==> config.mk <==
export PLATFORM = ihp-sg13g2
export DESIGN_NAME = adder_arbiter
export DESIGN_NICKNAME = d
export VERILOG_FILES = /design/src/rtl/adder_arbiter.sv
export SDC_FILE = /design/constraint.sdc
export NUM_CORES = 1
export LEC_CHECK = 0
export BUFFER_PORTS_ARGS = -buffer_cell sg13g2_buf_2
export CORE_MARGIN = 22
export CORE_UTILIZATION = 53
export DETAILED_ROUTE_END_ITERATION = 6
export GPL_ROUTABILITY_DRIVEN = 1
export PLACE_DENSITY = 0.88
export SKIP_LAST_GASP = 1
export SLEW_MARGIN = 20
export SYNTH_ARGS = -nofsm -noshare
export SYNTH_HDL_FRONTEND = slang
export SYNTH_SLANG_ARGS = --single-unit
==> constraint.sdc <==
create_clock -name clk -period 3.7 [get_ports clk]
set_input_delay 0.555 -clock clk [delete_from_list [all_inputs] [get_ports clk]]
set_output_delay 0.555 -clock clk [all_outputs]
set_load 0.01 [all_outputs]
==> src/rtl/adder_arbiter.sv <==
// Round-robin arbiter/sequencer sharing one adder among NREQ requesters.
// Optional WAIT timeout abort is enabled by defining ADDER_ARB_TIMEOUT_EN.
module adder_arbiter #(
   parameter int inSize  = 4,
   parameter int NREQ    = 4,
   parameter int TIMEOUT = 15
) (
   input  logic                     clk,
   input  logic                     rst,
   input  logic [NREQ-1:0]          req,
   input  logic [NREQ*inSize-1:0]   opA,
   input  logic [NREQ*inSize-1:0]   opB,
   output logic [NREQ-1:0]          gnt,
   output logic [NREQ-1:0]          res_valid,
   output logic [inSize:0]          res_sum,
   output logic                     res_err,
   output logic                     busy,
   output logic                     add_en,
   output logic [inSize-1:0]        add_A,
   output logic [inSize-1:0]        add_B,
   input  logic [inSize:0]          add_sum,
   input  logic                     add_valid
);

   localparam int PW = (NREQ > 1) ? $clog2(NREQ) : 1;

   if (NREQ < 2 || NREQ > 8 || TIMEOUT < 1) begin : g_cfg_err
      $error("adder_arbiter: NREQ must be 2..8 and TIMEOUT at least 1");
   end

   typedef enum logic [1:0] {
      IDLE  = 2'd0,
      ISSUE = 2'd1,
      WAIT  = 2'd2,
      RESP  = 2'd3
   } state_t;

   state_t                state, state_nx;
   logic [PW-1:0]         ptr, ptr_nx;
   logic [PW-1:0]         win, win_nx;
   logic [PW-1:0]         pick;
   logic [NREQ-1:0]       gnt_nx, rv_nx;
   logic [inSize-1:0]     a_nx, b_nx;
   logic [inSize:0]       sum_nx;
   logic                  en_nx, busy_nx;

`ifdef ADDER_ARB_TIMEOUT_EN
   localparam int CW = (TIMEOUT > 1) ? $clog2(TIMEOUT + 1) : 1;
   logic [CW-1:0]         cnt, cnt_nx;
   logic                  err_nx;
   logic                  err_q;
`endif

   // First set request at or above p, wrapping around to the low indices.
   function automatic logic [PW-1:0] pick_winner(input logic [NREQ-1:0] r,
                                                 input logic [PW-1:0]   p);
      logic [PW-1:0] w;
      logic          found;
      w     = '0;
      found = 1'b0;
      for (int i = 0; i < NREQ; i++) begin
         if (!found && r[i] && (PW'(i) >= p)) begin
            w     = PW'(i);
            found = 1'b1;
         end
      end
      for (int i = 0; i < NREQ; i++) begin
         if (!found && r[i] && (PW'(i) < p)) begin
            w     = PW'(i);
            found = 1'b1;
         end
      end
      return w;
   endfunction

   function automatic logic [NREQ-1:0] onehot(input logic [PW-1:0] idx);
      logic [NREQ-1:0] v;
      v = '0;
      for (int i = 0; i < NREQ; i++) begin
         if (PW'(i) == idx) v[i] = 1'b1;
      end
      return v;
   endfunction

   always_comb begin
      state_nx = state;
      ptr_nx   = ptr;
      win_nx   = win;
      a_nx     = add_A;
      b_nx     = add_B;
      sum_nx   = res_sum;
      gnt_nx   = '0;
      rv_nx    = '0;
      en_nx    = 1'b0;
`ifdef ADDER_ARB_TIMEOUT_EN
      cnt_nx   = cnt;
      err_nx   = err_q;
`endif
      pick     = pick_winner(req, ptr);

      case (state)
         IDLE: begin
            if (|req) begin
               win_nx   = pick;
               gnt_nx   = onehot(pick);
               en_nx    = 1'b1;
               state_nx = ISSUE;
               for (int i = 0; i < NREQ; i++) begin
                  if (PW'(i) == pick) begin
                     a_nx = opA[i*inSize +: inSize];
                     b_nx = opB[i*inSize +: inSize];
                  end
               end
            end
         end
         ISSUE: begin
            state_nx = WAIT;
`ifdef ADDER_ARB_TIMEOUT_EN
            cnt_nx   = '0;
`endif
         end
         WAIT: begin
            // A valid result on the expiry cycle takes priority over the abort.
            if (add_valid) begin
               sum_nx   = add_sum;
               rv_nx    = onehot(win);
               state_nx = RESP;
`ifdef ADDER_ARB_TIMEOUT_EN
               err_nx   = 1'b0;
            end else if (cnt == CW'(TIMEOUT - 1)) begin
               sum_nx   = '0;
               err_nx   = 1'b1;
               rv_nx    = onehot(win);
               state_nx = RESP;
            end else begin
               cnt_nx   = cnt + CW'(1);
`endif
            end
         end
         RESP: begin
            ptr_nx   = (int'(win) == NREQ - 1) ? '0 : win + PW'(1);
            state_nx = IDLE;
         end
         default: state_nx = IDLE;
      endcase

      busy_nx = (state_nx != IDLE);
   end

   always_ff @(posedge clk) begin
      if (rst) begin
         state     <= IDLE;
         ptr       <= '0;
         win       <= '0;
         gnt       <= '0;
         res_valid <= '0;
         res_sum   <= '0;
         busy      <= 1'b0;
         add_en    <= 1'b0;
         add_A     <= '0;
         add_B     <= '0;
`ifdef ADDER_ARB_TIMEOUT_EN
         cnt       <= '0;
         err_q     <= 1'b0;
`endif
      end else begin
         state     <= state_nx;
         ptr       <= ptr_nx;
         win       <= win_nx;
         gnt       <= gnt_nx;
         res_valid <= rv_nx;
         res_sum   <= sum_nx;
         busy      <= busy_nx;
         add_en    <= en_nx;
         add_A     <= a_nx;
         add_B     <= b_nx;
`ifdef ADDER_ARB_TIMEOUT_EN
         cnt       <= cnt_nx;
         err_q     <= err_nx;
`endif
      end
   end

`ifdef ADDER_ARB_TIMEOUT_EN
   assign res_err = err_q;
`else
   assign res_err = 1'b0;
`endif

endmodule

== Yosys cells after proc, flatten, opt, wreduce, memory -nomap -nowiden ==
Cells that the tools add are included.

* Flip-flop bits (word level): 29
* Output and inout bits: 24
* Word-level logic and storage cells: 94

* Add/sub/neg operators: 1
* Magnitude comparators: 6
* Equality and inequality tests: 10
* Mux-type cells: 33
* Bitwise logic cells: 4
* Reductions and logical operators: 30

{| class="wikitable"
|+ Operators by type and width
! kind !! number
|-
| $mux W4 || 8
|-
| $mux W1 || 16
|-
| $mux W2 || 8
|-
| $logic_and A1 B1 Y1 || 12
|-
| $eq A2 B2 Y1 const A || 4
|-
| $pmux W2 S4 || 1
|-
| $logic_not A1 Y1 || 6
|-
| $logic_not A2 Y1 || 3
|-
| $reduce_or A3 Y1 || 2
|-
| $eq A1 B2 Y1 const A || 2
|-
| $eq A2 B1 Y1 const B || 2
|-
| $eq A2 B2 Y1 const B || 2
|-
| $ge A1 B2 Y1 const A || 2
|-
| $lt A1 B2 Y1 const A || 2
|-
| $not A1 Y1 || 4
|-
| $reduce_and A2 Y1 || 2
|-
| $reduce_bool A4 Y1 || 1
|-
| $reduce_or A4 Y1 || 1
|-
| $reduce_and A3 Y1 || 1
|-
| $add A2 B1 Y2 const B || 1
|-
| $ge A2 B2 Y1 const A || 1
|-
| $lt A2 B2 Y1 const A || 1
|-
| $reduce_bool A2 Y1 || 1
|-
| $reduce_or A2 Y1 || 1
|}

== Logic depth before layout (Yosys ltp) ==
Gate-level depths: netlist of run 1.

* Depth in word-level cells: 31
* Depth in mapped cells: 7
* Mapped depth without buffers: 6

== Least setup slack after synthesis of run 1 ==
No wires, ideal clock.

* Kind: input-to-reg
* Start: input port req[2]
* End: register add_A[0]
* Setup time: 135 ps
* Data arrival time: 1395 ps
* Slack: 2169 ps
* Stages on the path: 7
* Path buffers: 1
* Cells stage by stage: a21o_1 > a221oi_1 > buf_8 > mux2_1 > mux2_1 > nand2_1 > a221oi_1

* Cells in the longest elaborated chain, start to end: 22
* Elaborated cells on any way between the ends: 32

{| class="wikitable"
|+ Ends and longest elaborated chain
! element !! line !! RTL
|-
| from (decl) || 10 || <nowiki>input logic [NREQ-1:0] req,</nowiki>
|-
| $logic_and A1 B1 Y1 (2 in series) || 62 || <nowiki>if (!found && r[i] && (PW'(i) >= p)) begin</nowiki>
|-
| $mux W1 || 62 ||
|-
| $logic_not A1 Y1 || 62 ||
|-
| $logic_and A1 B1 Y1 || 62 ||
|-
| $mux W1 || 62 ||
|-
| $logic_not A1 Y1 || 68 || <nowiki>if (!found && r[i] && (PW'(i) < p)) begin</nowiki>
|-
| $logic_and A1 B1 Y1 (2 in series) || 68 ||
|-
| $mux W1 || 68 ||
|-
| $logic_not A1 Y1 || 68 ||
|-
| $logic_and A1 B1 Y1 (2 in series) || 68 ||
|-
| $mux W1 || 68 ||
|-
| $logic_not A1 Y1 || 68 ||
|-
| $logic_and A1 B1 Y1 (2 in series) || 68 ||
|-
| $mux W2 || 68 ||
|-
| $eq A1 B2 Y1 || 109 || <nowiki>if (PW'(i) == pick) begin</nowiki>
|-
| $mux W4 (3 in series) || 109 ||
|-
| to (signal assigned) || 175 || <nowiki>add_A <= a_nx;</nowiki>
|-
| to (decl) || 19 || <nowiki>output logic [inSize-1:0] add_A,</nowiki>
|}

Parallel ways exist; a longest one is shown, timed or not.
A chain may end at the register's enable or synchronous reset.

== Worst setup path after layout of run 1 ==
* Start: input port req[0]
* End: register add_A[1]

* Cells in the longest elaborated chain, start to end: 29
* Elaborated cells on any way between the ends: 40

{| class="wikitable"
|+ Ends and longest elaborated chain
! element !! line
|-
| $logic_and A1 B1 Y1 || 62
|-
| $mux W1 || 62
|-
| $logic_not A1 Y1 || 62
|-
| $logic_and A1 B1 Y1 (2 in series) || 62
|-
| $mux W1 || 62
|-
| $logic_not A1 Y1 || 62
|-
| $logic_and A1 B1 Y1 (2 in series) || 62
|-
| $mux W1 || 62
|-
| [... 7 more ...] || n/a
|-
| $logic_not A1 Y1 || 68
|-
| $logic_and A1 B1 Y1 (2 in series) || 68
|-
| $mux W1 || 68
|-
| $logic_not A1 Y1 || 68
|-
| $logic_and A1 B1 Y1 (2 in series) || 68
|-
| $mux W2 || 68
|-
| $eq A1 B2 Y1 || 109
|-
| $mux W4 (3 in series) || 109
|}

Parallel ways exist; a longest one is shown, timed or not.

==> impl_metrics.tcl, run 1 <==
set metrics [dict create \
    outcome "finished, final reports clean" \
    largest_stage_delay_on_the_critical_path_ns 0.29 \
    max_slew_margin 0.883 \
    worst_setup_path_start_kind "input port" \
    grtUsageTotal 0.0660 \
    fin_ws_ns 1.96 \
    ys_dominant_reg_cell "sg13g2_dfrbpq_1" \
    antenna_found_initial 0 \
    grt_max_degree 9 \
    final_core_utilization 0.750 \
    hpwl_after_detailed_placement_um 5060 \
    tritoncts "built" \
    floorplan.die.width_um 116 \
    required_ns 3.76 \
    r2r_start "ptr[1]" \
    clockBufferDepth 2 \
    worstRegToRegCells 7 \
    drt_iter0_markers 86 \
    final_min_period_over_clock_period 0.471 \
    crit_slowest_cell "sg13g2_buf_1" \
    post_detailed_route_count_of_antenna_violating_nets 0 \
    ys_ff_latch 29 \
    die_area_mm2 0.0134 \
    clk_transition_reported_paths_ns 0.04 \
    drt-total-wl_um 6100 \
    area.growth.synth_to_final_pct 33.9 \
    first_pass_grt_wire_length_um 9500 \
    avgViaCountPerCell 5.19 \
    synth_cell_type_count 24 \
    power.density_mw_per_mm2 224 \
    unrepaired_setup_endpoints_after_global_routing "false" \
    antenna_cells 0 \
    layout_min_cycle_time_ns 1.74 \
    core_area_mm2 0.00487 \
    clkSinkCount 29 \
    layout-drive-gt1-share 0.296 \
    floorplan.rows 18 \
    yosysWarningCount 1 \
    worst_clock_skew_ns 0.00265 \
    initial_utilization 0.560 \
    nFillCells 226 \
    cts_resized 0 \
    numPortBuffers 66 \
    congestion_overflow_gr 0 \
    place_congestion 0.533 \
    hold-path-cell-count 2 \
    crit_path_cell_trace "buf_2, or2_1, a221oi_1, buf_1, mux2_1, mux2_1, nand2_1, a221oi_1" \
    first_pass_iteration_count_of_the_detailed_router 4 \
    endpoint_kind_of_the_worst_setup_timing_path "register" \
    floorplan.io_pins 68 \
    final_setup_vio_count 0 \
    synthesis.area_per_instance_um2 18.2 \
    crit_path_start "req[0]" \
    avgRoutedWirePerCell_um 23.7 \
    fanout_violations 0 \
    final.setup.tns_ns 0 \
    synthesis.instances 150 \
    worstMarginPinSlew_ns 0.294 \
    register_area_share_after_synthesis 0.521 \
    drc_violation_count_after_routing 0 \
    numCtsBuffers 9 \
    max_cap_viol_count 0 \
    critical_path_class "in2reg" \
    fin_nets 300 \
    cts-hold-fix-buffers 0 \
    max_freq_mhz 574 \
    worst-path-max-fanout 8 \
    first_global_vias 1367 \
    nWellTaps 0 \
    hold_viol 0 \
    worstHoldPathType "reg2reg" \
    cp_data_arrival_time_ns 1.80 \
    preCtsSetupSlack_ns 1.75 \
    cts.repair_timing.setup_buffer_count 0 \
    final-max-slew-violation-count 0 \
    clk-insertion-delay-late_ns 0.21 \
    min_from "add_A[3]" \
    htree_num_levels 3 \
    vdd_ir_drop_max_v 0.00137 \
    die_h_um 116 \
    cts_root_buf "sg13g2_buf_4" \
    dr_total_vias 1333 \
    p_leak_nw 96.4 \
    syn-cell-area_mm2 0.00273 \
]
==> routing by layer <==
metal / track usage / vias to the layer above / wire [um]
Metal1: - / 723 / -
Metal2: 0.193 / 566 / 3670
Metal3: 0.0852 / 42 / 2210
Metal4: 0 / 2 / 210
Metal5: 0 / - / 11
==> cell usage after synthesis, types with 3 or more instances <==
master	count	area [um^2]
sg13g2_nor4_1	3	32.7
sg13g2_nor2b_1	9	81.6
sg13g2_mux2_1	20	363
sg13g2_dfrbpq_1	29	1420
sg13g2_a221oi_1	9	131
sg13g2_o21ai_1	3	27.2
sg13g2_inv_1	12	65.3
sg13g2_buf_1	9	65.3
sg13g2_nor3_1	4	36.3
sg13g2_a21oi_1	16	145
sg13g2_nand2_1	10	72.6
sg13g2_nor2_1	9	65.3
==> critical path: cells and delay by family <==
| family | cells | cell delay [ns] |
|---|---|---|
| and+or+nand+nor | 2 | 0.19 |
| buffers and inverters | 2 | 0.36 |
| AOI/OAI and AO/OA | 2 | 0.44 |
| muxes | 2 | 0.25 |
==> stage by stage <==
step                cells  total power, mW  hold slack [ns]  area [um^2]
CTS                   257            0.821            0.309         3650
global placement      245            0.651            0.292         3500
detailed placement    245            0.658            0.298         3500
floorplan             178            0.597            0.291         2930
finish                257            0.816            0.305         3650
global route          257            0.855            0.337         3650
==> worst paths after layout <==
| kind | endpoint | slack (ns) |
|---|---|---|
| min | add_A[3] | 0.31 |
| max reg2reg | add_A[1] | 2.13 |
| min reg2reg | add_A[3] | 0.31 |
| max | add_A[1] | 1.96 |
==> flip-flops by register name, indices dropped and copies added, names as in the netlist <==
name	cells
win	2
res_sum	5
state	2
ptr	2
add_B	4
gnt	4
add_en	1
res_valid	4
add_A	4
busy	1
==> final cells by class <==
cell class | count | area (um^2) | share of cell area
sequential | 29 | 1420 | 0.389
multi-input combinational | 96 | 1110 | 0.305
timing repair buffer | 78 | 686 | 0.188
tie | 30 | 218 | 0.0597
clock buffer | 9 | 131 | 0.0358
inverter | 12 | 65.3 | 0.0179
clock inverter | 3 | 16.3 | 0.00448
==> where the power goes <==
group / switching (mW) / internal, mW
Sequential: 0.0160 / 0.480
Combinational: 0.0786 / 0.0782
Clock: 0.0720 / 0.0910
Total: 0.167 / 0.650
==> placed cells by master, fill, tap and decap left out <==
cell	Yosys	routed
sg13g2_a21o_1	1	1
sg13g2_a21oi_1	16	16
sg13g2_a221oi_1	9	9
sg13g2_and2_1	1	1
sg13g2_and3_1	2	2
sg13g2_buf_1	9	12
sg13g2_buf_2	0	66
sg13g2_buf_4	0	9
sg13g2_dfrbpq_1	29	29
sg13g2_inv_1	12	15
sg13g2_mux2_1	20	20
sg13g2_mux2_2	1	1
sg13g2_nand2_1	10	10
sg13g2_nand2b_1	2	2
sg13g2_nand3b_1	1	1
sg13g2_nor2_1	9	9
sg13g2_nor2b_1	9	9
sg13g2_nor3_1	4	4
sg13g2_nor4_1	3	3
sg13g2_o21ai_1	3	3
sg13g2_or2_1	2	2
sg13g2_or3_1	1	1
sg13g2_tiehi	1	29
sg13g2_tielo	1	1
sg13g2_xnor2_1	2	2
==> logic make-up (layout without fill, tap and decap cells) <==
group	count (synthesis)	count (layout)	share of synthesized area
XOR/XNOR	2	2	0.0107
buffers and inverters	23	102	0.0652
flip-flops	29	29	0.521
other	2	30	0.00533
multiplexers	21	21	0.140
AO/OA/AOI/OAI	29	29	0.116
AND/OR/NAND/NOR	44	44	0.141
Power figures use the tool's default switching activity.
==> inputs of run 2 (changes only) <==
- ABC_AREA: unset -> 1
- CORE_UTILIZATION: 53 -> 46
- PLACE_DENSITY: 0.88 -> 0.79
- clock period: 3.7 -> 1.6 ns (I/O delays scaled with it)
==> impl_metrics.tcl, run 2 <==
set metrics [dict create \
    outcome "finished, final reports clean" \
    place_congestion 0.566 \
    tritoncts "built" \
    floorplan.io_pins 68 \
    synthesis.instances 209 \
    clockBufferDepth 2 \
    hpwl_after_detailed_placement_um 5440 \
    initial_utilization 0.473 \
    final_min_period_over_clock_period 0.789 \
    unrepaired_setup_endpoints_after_global_routing "false" \
    first_pass_iteration_count_of_the_detailed_router 4 \
    vdd_ir_drop_max_v 0.00436 \
    register_area_share_after_synthesis 0.470 \
    p_leak_nw 175 \
    synthesis.area_per_instance_um2 14.5 \
    p_seq_frac 0.576 \
    final-max-slew-violation-count 0 \
    min_from "rst" \
    yosysWarningCount 1 \
    synth.top_cells.by_count "sg13g2_inv_1, sg13g2_dfrbpq_1, sg13g2_nand2_1" \
    synth.largest_area_cell "sg13g2_dfrbpq_1" \
    mostFrequentLayoutCells "sg13g2_buf_2, sg13g2_inv_1, sg13g2_dfrbpq_1, sg13g2_tiehi, sg13g2_nand2_1" \
    netlist_top_cells_area "sg13g2_dfrbpq_1, sg13g2_a21oi_1, sg13g2_nand2_2" \
    synthDominantCellAreaShare 0.470 \
    crit_path_start "ptr[1]" \
    antenna_found_initial 0 \
    clkSinkCount 29 \
    congestion_overflow_gr 0 \
    regMostFlops "res_sum" \
    max_freq_mhz 792 \
    r2r_start "ptr[1]" \
    netSwitchingFraction 0.249 \
    post-synth-top-count-cell "sg13g2_inv_1" \
    detailroute.wirelength.metal3_um 2910 \
    antenna_cells 0 \
    dr_total_vias 1526 \
    cellInternalPower_mw 1.60 \
    wirelength_metal2_um 3490 \
    clk-insertion-delay-late_ns 0.21 \
    power_switching_uw 531 \
    final_common_cell "sg13g2_buf_2" \
    area.growth.synth_to_final_pct 28.7 \
    wl_metal4_um 162 \
    final_setup_vio_count 0 \
    worstMarginPinSlew_ns 0.225 \
    numPortBuffers 66 \
    floorplan.die.width_um 125 \
    drc_violation_count_after_routing 0 \
    power_frac_comb 0.247 \
    grt_max_degree 9 \
    cts-hold-fix-buffers 0 \
    first_global_vias 1588 \
    clk_transition_reported_paths_ns 0.04 \
    floorplan.rows 21 \
    nFillCells 365 \
    grtUsageTotal 0.0591 \
    final_core_utilization 0.608 \
    htree_num_levels 3 \
    drt-total-wl_um 6560 \
    hold_viol 0 \
    max_slew_margin 0.910 \
    die_area_mm2 0.0156 \
    syn-cell-area_mm2 0.00302 \
    endpoint_kind_of_the_worst_setup_timing_path "register" \
    numCtsBuffers 9 \
    cts.repair_timing.setup_buffer_count 0 \
    core_area_mm2 0.00640 \
    required_ns 1.68 \
    nWellTaps 0 \
    power.density_mw_per_mm2 549 \
    cts_resized 0 \
    cp_data_arrival_time_ns 1.35 \
    drt_iter0_markers 64 \
    fin_nets 360 \
    avgViaCountPerCell 4.81 \
    fanout_violations 0 \
    ys_ff_latch 29 \
    avgRoutedWirePerCell_um 20.7 \
    highest_layer "Metal4" \
    worst_setup_path_start_kind "register" \
    die_h_um 125 \
    ys_dominant_reg_cell "sg13g2_dfrbpq_1" \
    power.clock.fraction 0.177 \
    worstHoldPathType "in2reg" \
    cts_root_buf "sg13g2_buf_4" \
    synth_cell_type_count 26 \
    worst_clock_skew_ns 0.00607 \
    max_cap_viol_count 0 \
    critical_path_class "reg2reg" \
    post_detailed_route_count_of_antenna_violating_nets 0 \
    layout-drive-gt1-share 0.334 \
    final.setup.tns_ns 0 \
    layout_min_cycle_time_ns 1.26 \
    largest_register_ffs 5 \
    first_pass_grt_wire_length_um 9910 \
    worst-path-max-fanout 7 \
]
-- run 2: cell types whose count changed after synthesis, sizes merged, moves of 7 or more --
cell    delta
nand2     +35
nor2b      -7
a221oi     -7
inv       +29
a21oi     +16
mux2      -21
nand3     +18
-- run 2: metrics by stage --
step | hold WS (ns) | instance area [um^2] | cells | power, mW | setup WS, ns
floorplan | 0.249 | 3230 | 237 | 1.61 | 0.543
global placement | 0.266 | 3740 | 305 | 1.76 | 0.294
detailed placement | 0.272 | 3740 | 305 | 1.77 | 0.273
CTS | 0.217 | 3890 | 317 | 2.16 | 0.335
global route | 0.212 | 3890 | 317 | 2.25 | 0.195
finish | 0.224 | 3890 | 317 | 2.14 | 0.337
-- run 2: final timing paths --
path                            cells after the start          to  slack, ns
worst max register to register                     11    add_B[0]       0.34
worst max-delay path                               11    add_B[0]       0.34
worst min-delay path                                2    add_A[3]       0.22
worst min register to register                      2  res_sum[3]       0.29
-- run 2: layer usage --
metal,up-vias,global-route usage
Metal1,862,-
Metal2,635,0.154
Metal3,29,0.0907
Metal5,-,0
Metal4,0,0
-- run 2: final cells by class --
type                            instances  area (um^2)  share of cell area
Clock buffer                            9          131              0.0336
Multi-Input combinational cell        128         1190               0.307
Sequential cell                        29         1420               0.365
Tie cell                               30          218              0.0559
Inverter                               41          234              0.0601
Clock inverter                          3         16.3             0.00420
Timing Repair Buffer                   77          679               0.174
-- run 2: power groups by stage --
stage	Sequential, mW	Clock (mW)	Combinational (mW)
floorplan	1.25	0	0.364
global placement	1.24	0	0.521
detailed placement	1.24	0	0.528
CTS	1.23	0.392	0.532
global route	1.24	0.425	0.588
finish	1.23	0.378	0.527
-- run 2: logic make-up (layout without fill, tap and decap cells) --
group	count (synthesis)	after routing	synth area share
and+or+nand+nor	86	86	0.250
buffers and inverters	50	130	0.131
AOI/OAI and AO/OA	41	41	0.140
DFF	29	29	0.470
other	2	30	0.00480
xor gates and xnor gates	1	1	0.00480
-- run 2: critical path, cell delays in order, from the launching register on --
cell and delay [ns]:
sg13g2_dfrbpq_1 0.22, sg13g2_nand2_2 0.07, sg13g2_nand2_2 0.04, sg13g2_nand4_1 0.14
sg13g2_nand2_2 0.06, sg13g2_nand2_2 0.09, sg13g2_buf_1 0.18, sg13g2_nand2_1 0.06
sg13g2_nand3_1 0.10, sg13g2_nand2_1 0.06, sg13g2_nand2_1 0.05, sg13g2_a21oi_1 0.06
